--- config.mk ---
export PLATFORM = ihp-sg13g2
export DESIGN_NAME = pc_sequencer
export DESIGN_NICKNAME = d
export VERILOG_FILES = /design/src/rtl/pc_pkg.sv /design/src/rtl/pc_sequencer_return_stack.sv /design/src/rtl/pc_sequencer.sv
export SDC_FILE = /design/constraint.sdc
export NUM_CORES = 1
export LEC_CHECK = 0
export BUFFER_PORTS_ARGS = -buffer_cell sg13g2_buf_2
export CAP_MARGIN = 5
export CELL_PAD_IN_SITES_DETAIL_PLACEMENT = 1
export CELL_PAD_IN_SITES_GLOBAL_PLACEMENT = 1
export CORE_MARGIN = 20
export CORE_UTILIZATION = 25
export CTS_BUF_LIST = sg13g2_buf_4 sg13g2_buf_8 sg13g2_buf_16
export CTS_CLUSTER_DIAMETER = 200
export CTS_CLUSTER_SIZE = 7
export DETAILED_ROUTE_END_ITERATION = 16
export GPL_TIMING_DRIVEN = 0
export PLACE_DENSITY_LB_ADDON = 0.1
export SLEW_MARGIN = 20
export SYNTH_ARGS = -nofsm -noshare
export SYNTH_HDL_FRONTEND = slang
export SYNTH_SLANG_ARGS = --single-unit
--- constraint.sdc ---
create_clock -name clk -period 2 [get_ports clk]
set_input_delay 0.1 -clock clk [delete_from_list [all_inputs] [get_ports clk]]
set_output_delay 0.1 -clock clk [all_outputs]
set_load 0.05 [all_outputs]
--- src/rtl/pc_pkg.sv ---
// Shared types for the program-counter sequencer: next-PC selection and
// return-address-stack operation codes.
package pc_pkg;

   // Winner of the redirect priority encoder, one per possible pc source.
   typedef enum logic [2:0] {
      PC_INCR,
      PC_JUMP,
      PC_RET,
      PC_TRAP,
      PC_TRAP_RET
   } pc_sel_t;

   // Operation applied to the return-address stack on an enabled cycle.
   typedef enum logic [1:0] {
      RAS_NONE,
      RAS_PUSH,
      RAS_POP,
      RAS_REPLACE
   } ras_op_t;

endpackage

--- src/rtl/pc_sequencer_return_stack.sv ---
// Circular return-address stack. A push onto a full stack silently
// overwrites the oldest entry, saturates the count and sets a sticky
// overflow flag. The top entry reads as zero while the stack is empty.
module return_stack
   import pc_pkg::*;
#(
   parameter int XLEN      = 32,
   parameter int RAS_DEPTH = 4
) (
   input  logic                       clk,
   input  logic                       reset,
   input  ras_op_t                    op,
   input  logic [XLEN-1:0]            push_data,
   output logic [XLEN-1:0]            top,
   output logic [$clog2(RAS_DEPTH):0] count,
   output logic                       overflow
);

   localparam int PW = $clog2(RAS_DEPTH);
   localparam int CW = PW + 1;

   logic [XLEN-1:0] entries [RAS_DEPTH];
   logic [PW-1:0]   top_ptr;
   logic [PW-1:0]   ptr_up;
   logic [PW-1:0]   ptr_dn;
   logic            empty;
   logic            full;

   // Pointer arithmetic wraps for free because the depth is a power of two.
   assign ptr_up = top_ptr + PW'(1);
   assign ptr_dn = top_ptr - PW'(1);
   assign empty  = (count == '0);
   assign full   = (count == CW'(RAS_DEPTH));
   assign top    = empty ? '0 : entries[top_ptr];

   // Stack storage, pointer, saturating count and sticky overflow.
   always_ff @(posedge clk) begin
      // NOTE: the entries are cleared on reset so ras_top and any later
      // replay of stale slots start from a known zero state, not X.
      if (reset) begin
         for (int i = 0; i < RAS_DEPTH; i++) entries[i] <= '0;
         top_ptr  <= '0;
         count    <= '0;
         overflow <= 1'b0;
      end else begin
         case (op)
            RAS_PUSH: begin
               entries[ptr_up] <= push_data;
               top_ptr         <= ptr_up;
               if (full) overflow <= 1'b1;
               else      count    <= count + CW'(1);
            end
            RAS_POP: begin
               if (!empty) begin
                  top_ptr <= ptr_dn;
                  count   <= count - CW'(1);
               end
            end
            RAS_REPLACE: begin
               if (!empty) entries[top_ptr] <= push_data;
            end
            default: ;
         endcase
      end
   end

endmodule

--- src/rtl/pc_sequencer.sv ---
// Fetch-stage program-counter sequencer: priority-encodes the redirect
// requests, selects the next pc, and keeps the EPC register and the
// return-address stack in step with it.
module pc_sequencer
   import pc_pkg::*;
#(
   parameter int              XLEN         = 32,
   parameter int              STEP         = 4,
   parameter logic [XLEN-1:0] RESET_VECTOR = '0,
   parameter logic [XLEN-1:0] TRAP_VECTOR  = XLEN'(32'h0000_0010),
   parameter int              RAS_DEPTH    = 4
) (
   input  logic                       clk,
   input  logic                       reset,
   input  logic                       pc_enable,
   input  logic                       jump_en,
   input  logic [XLEN-1:0]            jump_to,
   input  logic                       call_en,
   input  logic                       ret_en,
   input  logic                       trap_en,
   input  logic                       trap_ret_en,
   output logic [XLEN-1:0]            pc,
   output logic [XLEN-1:0]            link_value,
   output logic [XLEN-1:0]            epc,
   output logic [XLEN-1:0]            ras_top,
   output logic [$clog2(RAS_DEPTH):0] ras_count,
   output logic                       ras_overflow
);

   pc_sel_t         sel;
   ras_op_t         ras_op;
   logic [XLEN-1:0] pc_next;
   logic            ras_empty;

   // Sequential address; wraps modulo 2^XLEN without comment.
   assign link_value = pc + XLEN'(STEP);
   assign ras_empty  = (ras_count == '0);

   // Redirect priority: trap > trap return > return > jump > increment.
   always_comb begin
      // NOTE: default assigned first so every path drives sel (no latch).
      sel = PC_INCR;
      if (trap_en)          sel = PC_TRAP;
      else if (trap_ret_en) sel = PC_TRAP_RET;
      else if (ret_en)      sel = PC_RET;
      else if (jump_en)     sel = PC_JUMP;
   end

   // Next-pc mux and the matching stack operation. A return on an empty
   // stack falls back to jump_to, and with call_en it becomes a plain push.
   always_comb begin
      pc_next = link_value;
      ras_op  = RAS_NONE;
      case (sel)
         PC_JUMP: begin
            pc_next = jump_to;
            if (call_en) ras_op = RAS_PUSH;
         end
         PC_RET: begin
            if (ras_empty) begin
               pc_next = jump_to;
               if (call_en) ras_op = RAS_PUSH;
            end else begin
               pc_next = ras_top;
               ras_op  = call_en ? RAS_REPLACE : RAS_POP;
            end
         end
         PC_TRAP:     pc_next = TRAP_VECTOR;
         PC_TRAP_RET: pc_next = epc;
         default:     pc_next = link_value;
      endcase
      if (!pc_enable) ras_op = RAS_NONE;
   end

   // pc and epc registers; epc captures the faulting pc on trap entry.
   always_ff @(posedge clk) begin
      // NOTE: non-blocking so epc takes the pre-edge pc, not the new one.
      if (reset) begin
         pc  <= RESET_VECTOR;
         epc <= '0;
      end else if (pc_enable) begin
         pc <= pc_next;
         if (sel == PC_TRAP) epc <= pc;
      end
   end

   return_stack #(
      .XLEN      (XLEN),
      .RAS_DEPTH (RAS_DEPTH)
   ) u_ras (
      .clk       (clk),
      .reset     (reset),
      .op        (ras_op),
      .push_data (link_value),
      .top       (ras_top),
      .count     (ras_count),
      .overflow  (ras_overflow)
   );

endmodule

* Word-level counts from Yosys, hierarchy flattened
Memories as Yosys holds them, arrays and structs flattened. A register that Yosys moved wholly into a read port is not among the register bits. Cells that the tools add are included.
Cells by class: multiplexer cells 34, add/sub/neg operators 5, $lt $le $gt $ge 0, equality and inequality tests 10, bitwise logic cells 0, div/mod/pow operators 0, reductions and logical operators 8, shift operators 0, multiply operators 0
Operators with widths (number):
- 2-to-1 mux 32 bit | 4
- one-hot mux 32 bit (4 select lines) | 1
- OR reduction 32 bit | 2
- adder 32 x 3 -> 32 bit (second input constant) | 1
- 2-to-1 mux 2 bit | 8
- 2-to-1 mux 1 bit | 14
- 2-to-1 mux 3 bit | 4
- one-hot mux 2 bit (2 select lines) | 2
- equality test 3 x 2 -> 1 bit (second input constant) | 2
- equality test 3 bit (second input constant) | 2
- one-hot mux 3 bit (2 select lines) | 1
- AND reduction 2 bit | 3
- equality test 2 bit (second input constant) | 2
- inequality test 2 bit (second input constant) | 2
- adder 3 x 1 -> 3 bit (second input constant) | 1
- equality test 3 x 1 -> 1 bit (second input constant) | 1
- logical NOT 3 bit | 1
- AND reduction 3 bit | 1
- subtractor 3 x 1 -> 3 bit (second input constant) | 1
- adder 2 x 1 -> 2 bit (second input constant) | 1
- equality test 2 x 1 -> 1 bit (second input constant) | 1
- nonzero test 2 bit | 1
- subtractor 2 x 1 -> 2 bit (second input constant) | 1
Storage, ports and cells: bits in registers 70, input port bits 40, RAM bits 128, bits in read-only memories 0, memories 1, word-level logic and storage cells 63, bits in latches 0
Memories:
- u_ras.entries | depth 4, width 32, read ports 1, clocked after Yosys merged registers in 1, wr ports 4, RTL line pc_sequencer_return_stack.sv:22 | logic [XLEN-1:0] entries [RAS_DEPTH];

* Longest topological paths before layout
Gate-level depths: netlist of run 1.
word-level depth 14, mapped depth 12

* Modules after synthesis
A second synthesis of run 1 with hierarchy kept.
Second synthesis, totals: cells, all modules 1167, area, all modules 20509.7 um^2
Modules (own cells, without submodules):
- return_stack | area an instance 12851.3 um^2, instances 1, cells each 643
- pc_sequencer | area an instance 7658.4 um^2, instances 1, cells each 524

* Worst setup path after synthesis of run 1
No wires, ideal clock.
path kind register to register, start point register pc[13], end point memory u_ras.entries[3][31], setup slack 0.043 ns, setup time 0.128 ns, data required time 1.872 ns, stages on the path, launching flop included 9, clock period less this slack 1.957 ns, arrival time 1.829 ns, path through dfrbpq_1 > buf_16 > and4_1 > buf_8 > nand4_1 > nor4_2 > xnor2_1 > nor3_1 > nor3_2
RTL lines:
- start: declaration | RTL line pc_sequencer.sv:22 | output logic [XLEN-1:0] pc,
- start signal: assignment | RTL line pc_sequencer.sv:82 | pc <= pc_next;
- end: declaration | RTL line pc_sequencer_return_stack.sv:22

* Worst setup path after layout of run 1
start point register pc[19], end point output port link_value[29]
On the way: cells in the longest elaborated chain, start to end 1
Ends and longest elaborated chain:
- adder 32 x 3 -> 32 bit | RTL line pc_sequencer.sv:36 | assign link_value = pc + XLEN'(STEP);
- end: declaration | RTL line pc_sequencer.sv:23 | output logic [XLEN-1:0] link_value,
Every way passes these cells.

==> results.ini, run 1 <==
[run_status]
outcome = finished with violations
violations = fanout limit

[pwr]
totalPowerFinal_mw = 11.5
vdd_drop_max_uv = 17600
power.internal_mw = 9.33
p_comb_share_pct = 7.3
powerDensity_mw_per_mm2 = 425
switching_share_pct = 18.9
pwr-share-clk_pct = 44.5
p_seq_share_pct = 48.1
netSwitchingPower_mw = 2.17
leakagePower_nw = 3280

[sta]
worstMarginPinSlew_ns = 0.592
layout_setup_ws_ns = 0.104
setup-tns-final_ns = 0
finClkSkew_ns = 0.0219
timing.final.max_slew_violations = 0
setup_viol = 0
hold_viol = 0
period_needed_ns = 1.90
hold_ws_ns = 0.0441
drv_fanout = 1
rsz0062_at_grt = false
fmax_ghz = 0.528
fin_crit_sh_pct = 94.8
slew_headroom_pct = 76.4

[logic_synthesis]
synth_top_cell_area_share_pct = 48.6
ys_top_cells_by_area = dfrbpq_1, nand2_1, o21ai_1
synth_seq_area_share_pct = 48.6
synth_seq_cells = 200
syn_avg_cell_area_um2 = 17.0
synthCells = 1186
syn-cell-area_mm2 = 0.0201
ys.flop_type = dfrbpq_1
yosys.area.top_type = dfrbpq_1
synth_cell_types = 38
yosysWarnings = 1

[placement]
port_buffers = 166
placed_cells = 1641
post-dp-hpwl_mm = 65.8
gp_congestion = 0.473
post-place-ws_ns = -0.598

[floorplanning]
core_mm2 = 0.0792
ios = 172
die_area_mm2 = 0.105
fp-row-count = 74
start_util_pct = 25.4
taps = 0
die_w_um = 324
die_y_um = 324

[cts]
clk_latency_ns = 0.31
clk_pin_slew_ns = 0.03
clock_sinks = 200
cts-htree-levels = 5
cts_buffers = 49
cts_tree = built
clock_path_buffers = 3
root_buffer = buf_16

[final_layout]
fin_cells = 1759
multi_input_area_mm2 = 0.00888
final_common_cell = buf_2
ff_latch_area_mm2 = 0.00982
drive_gt1_share_pct = 20.9
n_fill_cell = 5652
mostFrequentLayoutCells = buf_2, tiehi, dfrbpq_1
nets = 1792
area_growth_syn_to_layout_pct = 34.4

[route]
ant_nets = 0
routedWlPerCell_um = 45.8
drt-total-wl_mm = 80.6
vias_per_cell = 6.15
drtIter0Drc = 487
drc = 0
drt_first_pass_iters = 4
num_vias = 10810

[critical_path]
critPathKind = flip-flop to primary output
worst_r2r_path_depth = 11
end_kind = primary output
cp.required_ns = 1.90
crit_fanout = 8
reg2reg_from = pc[19]
rr_endpoint = u_ras.entries[0][26]
critPathLaunchType = flip-flop
reg2reg_slack_ns = 0.11
cp.arrival_ns = 1.80

[global_routing]
grt_max_degree = 17
grt.overflow.total = 0
grtUsageTotal_pct = 9.94
antenna_found_initial = 0
grt_pass1_wl_mm = 108
grt_pass1_vias = 11426

[hold_path]
hold_path.class = input port to flip-flop
hold_depth = 3
hp-start = jump_to[23]
min_to = pc[23]

[flow_run]
drv_cap = 0

[power by group through the flow]
stage                     clock, mW  combinational [mW]  sequential (mW)
after floorplan                   0               0.380             5.64
after global placement            0               0.736             5.57
after detailed placement          0               0.787             5.57
after CTS                      5.17               0.824             5.53
after global routing           5.33               0.911             5.54
final                          5.12               0.844             5.53
[routing by layer]
metal	routed length (um)	up-vias	GRT usage (%)
Metal1	-	5297	-
Metal2	42300	5295	24.2
Metal3	36200	216	16.1
Metal4	2060	2	0.180
Metal5	0	-	0
[synthesized netlist by cell type, types with 13 or more instances]
cell type,number
a21oi_1,78
nand2b_1,16
xor2_1,14
dfrbpq_1,200
xnor2_1,18
nand2_1,179
and2_1,51
inv_1,30
a221oi_1,46
a21o_1,22
buf_8,15
nor3_1,16
nor2_1,53
buf_2,28
nand3_1,86
mux4_1,32
buf_4,13
o21ai_1,139
buf_1,72
[cell families (layout without fill, tap and decap cells)]
group	after synthesis	after routing	synth area share, %
other cells	1	201	0.0360
flops	200	200	48.6
buf+inv	159	532	7.59
mux	37	37	6.50
xor+xnor	32	32	2.31
simple gates	461	461	19.8
compound gates	296	296	15.1
[how the worst max path moves through the flow]
stage,startpoint,end,slack [ns],cells past startpoint
6_report,pc[19],link_value[29],0.10,9
5_1_grt,pc[3],link_value[27],0.0004,9
4_1_cts,pc[3],link_value[20],0.007,8
3_5_place_dp,flip-flop,pc[14],-0.60,8
3_3_place_gp,flip-flop,pc[11],-0.16,7
2_1_floorplan,pc[13],u_ras.entries[3][31],0.04,8
[critical path: stages (launching register included)]
cell	delay (ns)
dfrbpq_2	0.21
buf_8	0.09
buf_8	0.09
and2_2	0.12
nand4_1	0.18
buf_4	0.14
buf_4	0.11
nor4_2	0.20
xor2_1	0.23
buf_8	0.14
[state kept, by name, indices dropped and copies added (netlist names), named ones only]
signal	cells
u_ras.top_ptr	2
u_ras.overflow	1
u_ras.entries	128
epc	32
u_ras.count	3
pc	32
[stage by stage]
stage	instance area (um^2)	util, %
5_1_grt	27100	34.2
4_1_cts	26700	33.7
6_report	27100	34.2
3_5_place_dp	23700	30.0
2_1_floorplan	21600	-
3_3_place_gp	23100	29.1
[timing repair]
action / 4_1_cts / 5_1_grt
pin swaps: 27 / 13
hold buffers: 4 / 7
setup buffers: 38 / 14
resized for setup: 68 / 32
hold endpoints to repair: 4 / 7
setup endpoints to repair: 176 / 118
[layout make-up]
type	count	share of cell area (%)
plain buffers	126	5.10
clock inverters	8	0.161
inverters	30	0.603
flip-flops and latches	200	36.3
clock buffers	49	8.21
diodes	1	0.0201
repair buffers	319	11.5
tie cells	200	5.36
multi-input cells	826	32.8
Power figures use the tool's default switching activity.
==> inputs of run 2 (changes only) <==
--- a/config.mk
+++ b/config.mk
@@ -5,7 +5,6 @@
 export SDC_FILE = /design/constraint.sdc
 export NUM_CORES = 1
 export LEC_CHECK = 0
-export BUFFER_PORTS_ARGS = -buffer_cell sg13g2_buf_2
 export CAP_MARGIN = 5
 export CELL_PAD_IN_SITES_DETAIL_PLACEMENT = 1
 export CELL_PAD_IN_SITES_GLOBAL_PLACEMENT = 1
@@ -15,9 +14,11 @@
 export CTS_CLUSTER_DIAMETER = 200
 export CTS_CLUSTER_SIZE = 7
 export DETAILED_ROUTE_END_ITERATION = 16
+export DONT_BUFFER_PORTS = 1
 export GPL_TIMING_DRIVEN = 0
 export PLACE_DENSITY_LB_ADDON = 0.1
 export SLEW_MARGIN = 20
 export SYNTH_ARGS = -nofsm -noshare
 export SYNTH_HDL_FRONTEND = slang
+export SYNTH_HIERARCHICAL = 1
 export SYNTH_SLANG_ARGS = --single-unit
==> results.ini, run 2 <==
[logic_synthesis]
synth_seq_cells = 200
yosys.area.top_type = dfrbpq_1
synth_cell_types = 33
syn-cell-area_mm2 = 0.0205
synth.top_cells.by_count = dfrbpq_1, nand2_1, and2_1, o21ai_1, nand3_1
syn_avg_cell_area_um2 = 17.6
ys.flop_type = dfrbpq_1
synth.most_common_cell = dfrbpq_1
synthCells = 1167
synth_seq_area_share_pct = 47.8
synth_top_cell_area_share_pct = 47.8
ys_top_cells_by_area = dfrbpq_1, mux4_1, and2_1
yosysWarnings = 4

[pwr]
totalPowerFinal_mw = 11.5
vdd_drop_max_uv = 8070
powerDensity_mw_per_mm2 = 406
leakagePower_nw = 3390

[route]
drtIter0Drc = 484
routedWlPerCell_um = 49.3
num_vias = 10189
drt_first_pass_iters = 4
drt-total-wl_mm = 79.9
vias_per_cell = 6.29
drc = 0
ant_nets = 0

[placement]
placed_area_mm2 = 0.0227
post-dp-hpwl_mm = 62.8
port_buffers = 0
post-place-ws_ns = -2.25
gp_congestion = 0.522

[sta]
finClkSkew_ns = 0.0222
layout_setup_ws_ns = -0.232
worstMarginPinSlew_ns = 0.899
rsz0062_at_grt = true
timing.final.max_slew_violations = 0
fmax_ghz = 0.448
drv_fanout = 1
fin_crit_sh_pct = 112
hold_ws_ns = 0.0803
hold_viol = 0
setup-tns-final_ns = -12.80
setup_viol = 98
period_needed_ns = 2.23
slew_headroom_pct = 64.2

[global_routing]
grt_pass1_wl_mm = 108
grtUsageTotal_pct = 9.78
grt_pass1_vias = 10816
grt.overflow.total = 0
grt_max_degree = 17
antenna_found_initial = 0

[final_layout]
multi_input_area_mm2 = 0.00952
final_common_cell = tiehi
area_growth_syn_to_layout_pct = 38.3
antenna_cells = 0
mostFrequentLayoutCells = tiehi, dfrbpq_1, buf_1
largest_reg_flops = 128
ff_latch_area_mm2 = 0.00984
drive_gt1_share_pct = 18.7
postLayoutCellArea_mm2 = 0.0284
reg_top3 = u_ras/entries (128), epc (32), pc (32)
regMostFlops = u_ras/entries
n_fill_cell = 5572
nets = 1653

[floorplanning]
start_util_pct = 25.3
ios = 172
core_mm2 = 0.0811
die_y_um = 326
taps = 0
die_area_mm2 = 0.107
die_w_um = 326
fp-row-count = 75

[run_status]
violations = fanout limit, setup timing
outcome = finished with violations

[cts]
cts_tree = built
cts-htree-levels = 5
clk_pin_slew_ns = 0.02
clock_sinks = 200
root_buffer = buf_16
cts_buffers = 49
clk_latency_ns = 0.32
clock_path_buffers = 3

[critical_path]
critPathKind = flip-flop to flip-flop
critPathLaunchType = flip-flop
cp.required_ns = 2.19
crit_fanout = 6
end_kind = flip-flop
cp.arrival_ns = 2.42

[flow_run]
drv_cap = 0

[hold_path]
hold_path.class = input port to flip-flop

[run 2: layout make-up]
type                            count  share of cell area [%]
Multi-Input combinational cell    821                    33.6
Tie cell                          200                    5.12
Sequential cell                   200                    34.7
Inverter                           23                   0.441
Clock inverter                     10                   0.192
Buffer                            117                    6.92
Clock buffer                       49                    7.84
Timing Repair Buffer              201                    11.2
[run 2: layer usage]
metal	GRT usage [%]	vias up	wire length (um)
Metal5	0	-	193
Metal4	0.331	7	1600
Metal3	16.9	152	38200
Metal2	22.4	5018	39900
Metal1	-	5012	-
[run 2: final timing paths]
path                              from  cells past startpoint              endpoint  slack (ns)
hold reg to reg   u_ras/entries[2][10]                      2  u_ras/entries[2][10]        0.29
setup / recovery                 pc[4]                     11  u_ras/entries[1][29]       -0.23
hold / removal                 jump_en                      4                pc[28]        0.08
setup reg to reg                 pc[4]                     11  u_ras/entries[1][29]       -0.23
[run 2: repair_timing]
| item | in CTS | in global routing |
|---|---|---|
| gates resized for setup | 304 | 51 |
| endpoints found under the setup margin | 218 | 183 |
| setup buffers | 90 | 30 |
| hold endpoints to repair | 15 | 0 |
| hold buffers | 15 | 0 |
| pin swaps | 108 | 74 |
[run 2: logic make-up (layout without fill, tap and decap cells)]
group / count (synthesis) / after routing / synth area share, %
buffers and inverters: 144 / 400 / 6.86
multiplexers: 70 / 70 / 9.31
AO/OA/AOI/OAI: 267 / 267 / 14.4
XOR/XNOR: 30 / 30 / 2.12
AND/OR/NAND/NOR: 454 / 454 / 19.5
flip-flops: 200 / 200 / 47.8
other: 2 / 200 / 0.0708
[run 2: critical path, cell delays in order (launching register included)]
cell and delay (ns):
dfrbpq_2 0.26, buf_8 0.11, nand4_1 0.12, buf_4 0.14, nor4_2 0.13, buf_2 0.14, buf_8 0.11, nand4_1 0.10
buf_2 0.12, xnor2_1 0.56, and2_1 0.21, mux2_1 0.10
[run 2: report_power, final]
| part | switching (mW) | internal [mW] | total [mW] |
|---|---|---|---|
| clock network | 1.60 | 3.57 | 5.17 |
| logic | 0.459 | 0.285 | 0.745 |
| registers | 0.122 | 5.49 | 5.61 |
[run 2: stage by stage]
stage	cells	utilization (%)
final	1621	35.0
after CTS	1615	34.6
after global placement	1365	27.1
after floorplan	1365	-
after global routing	1621	35.0
after detailed placement	1455	27.9
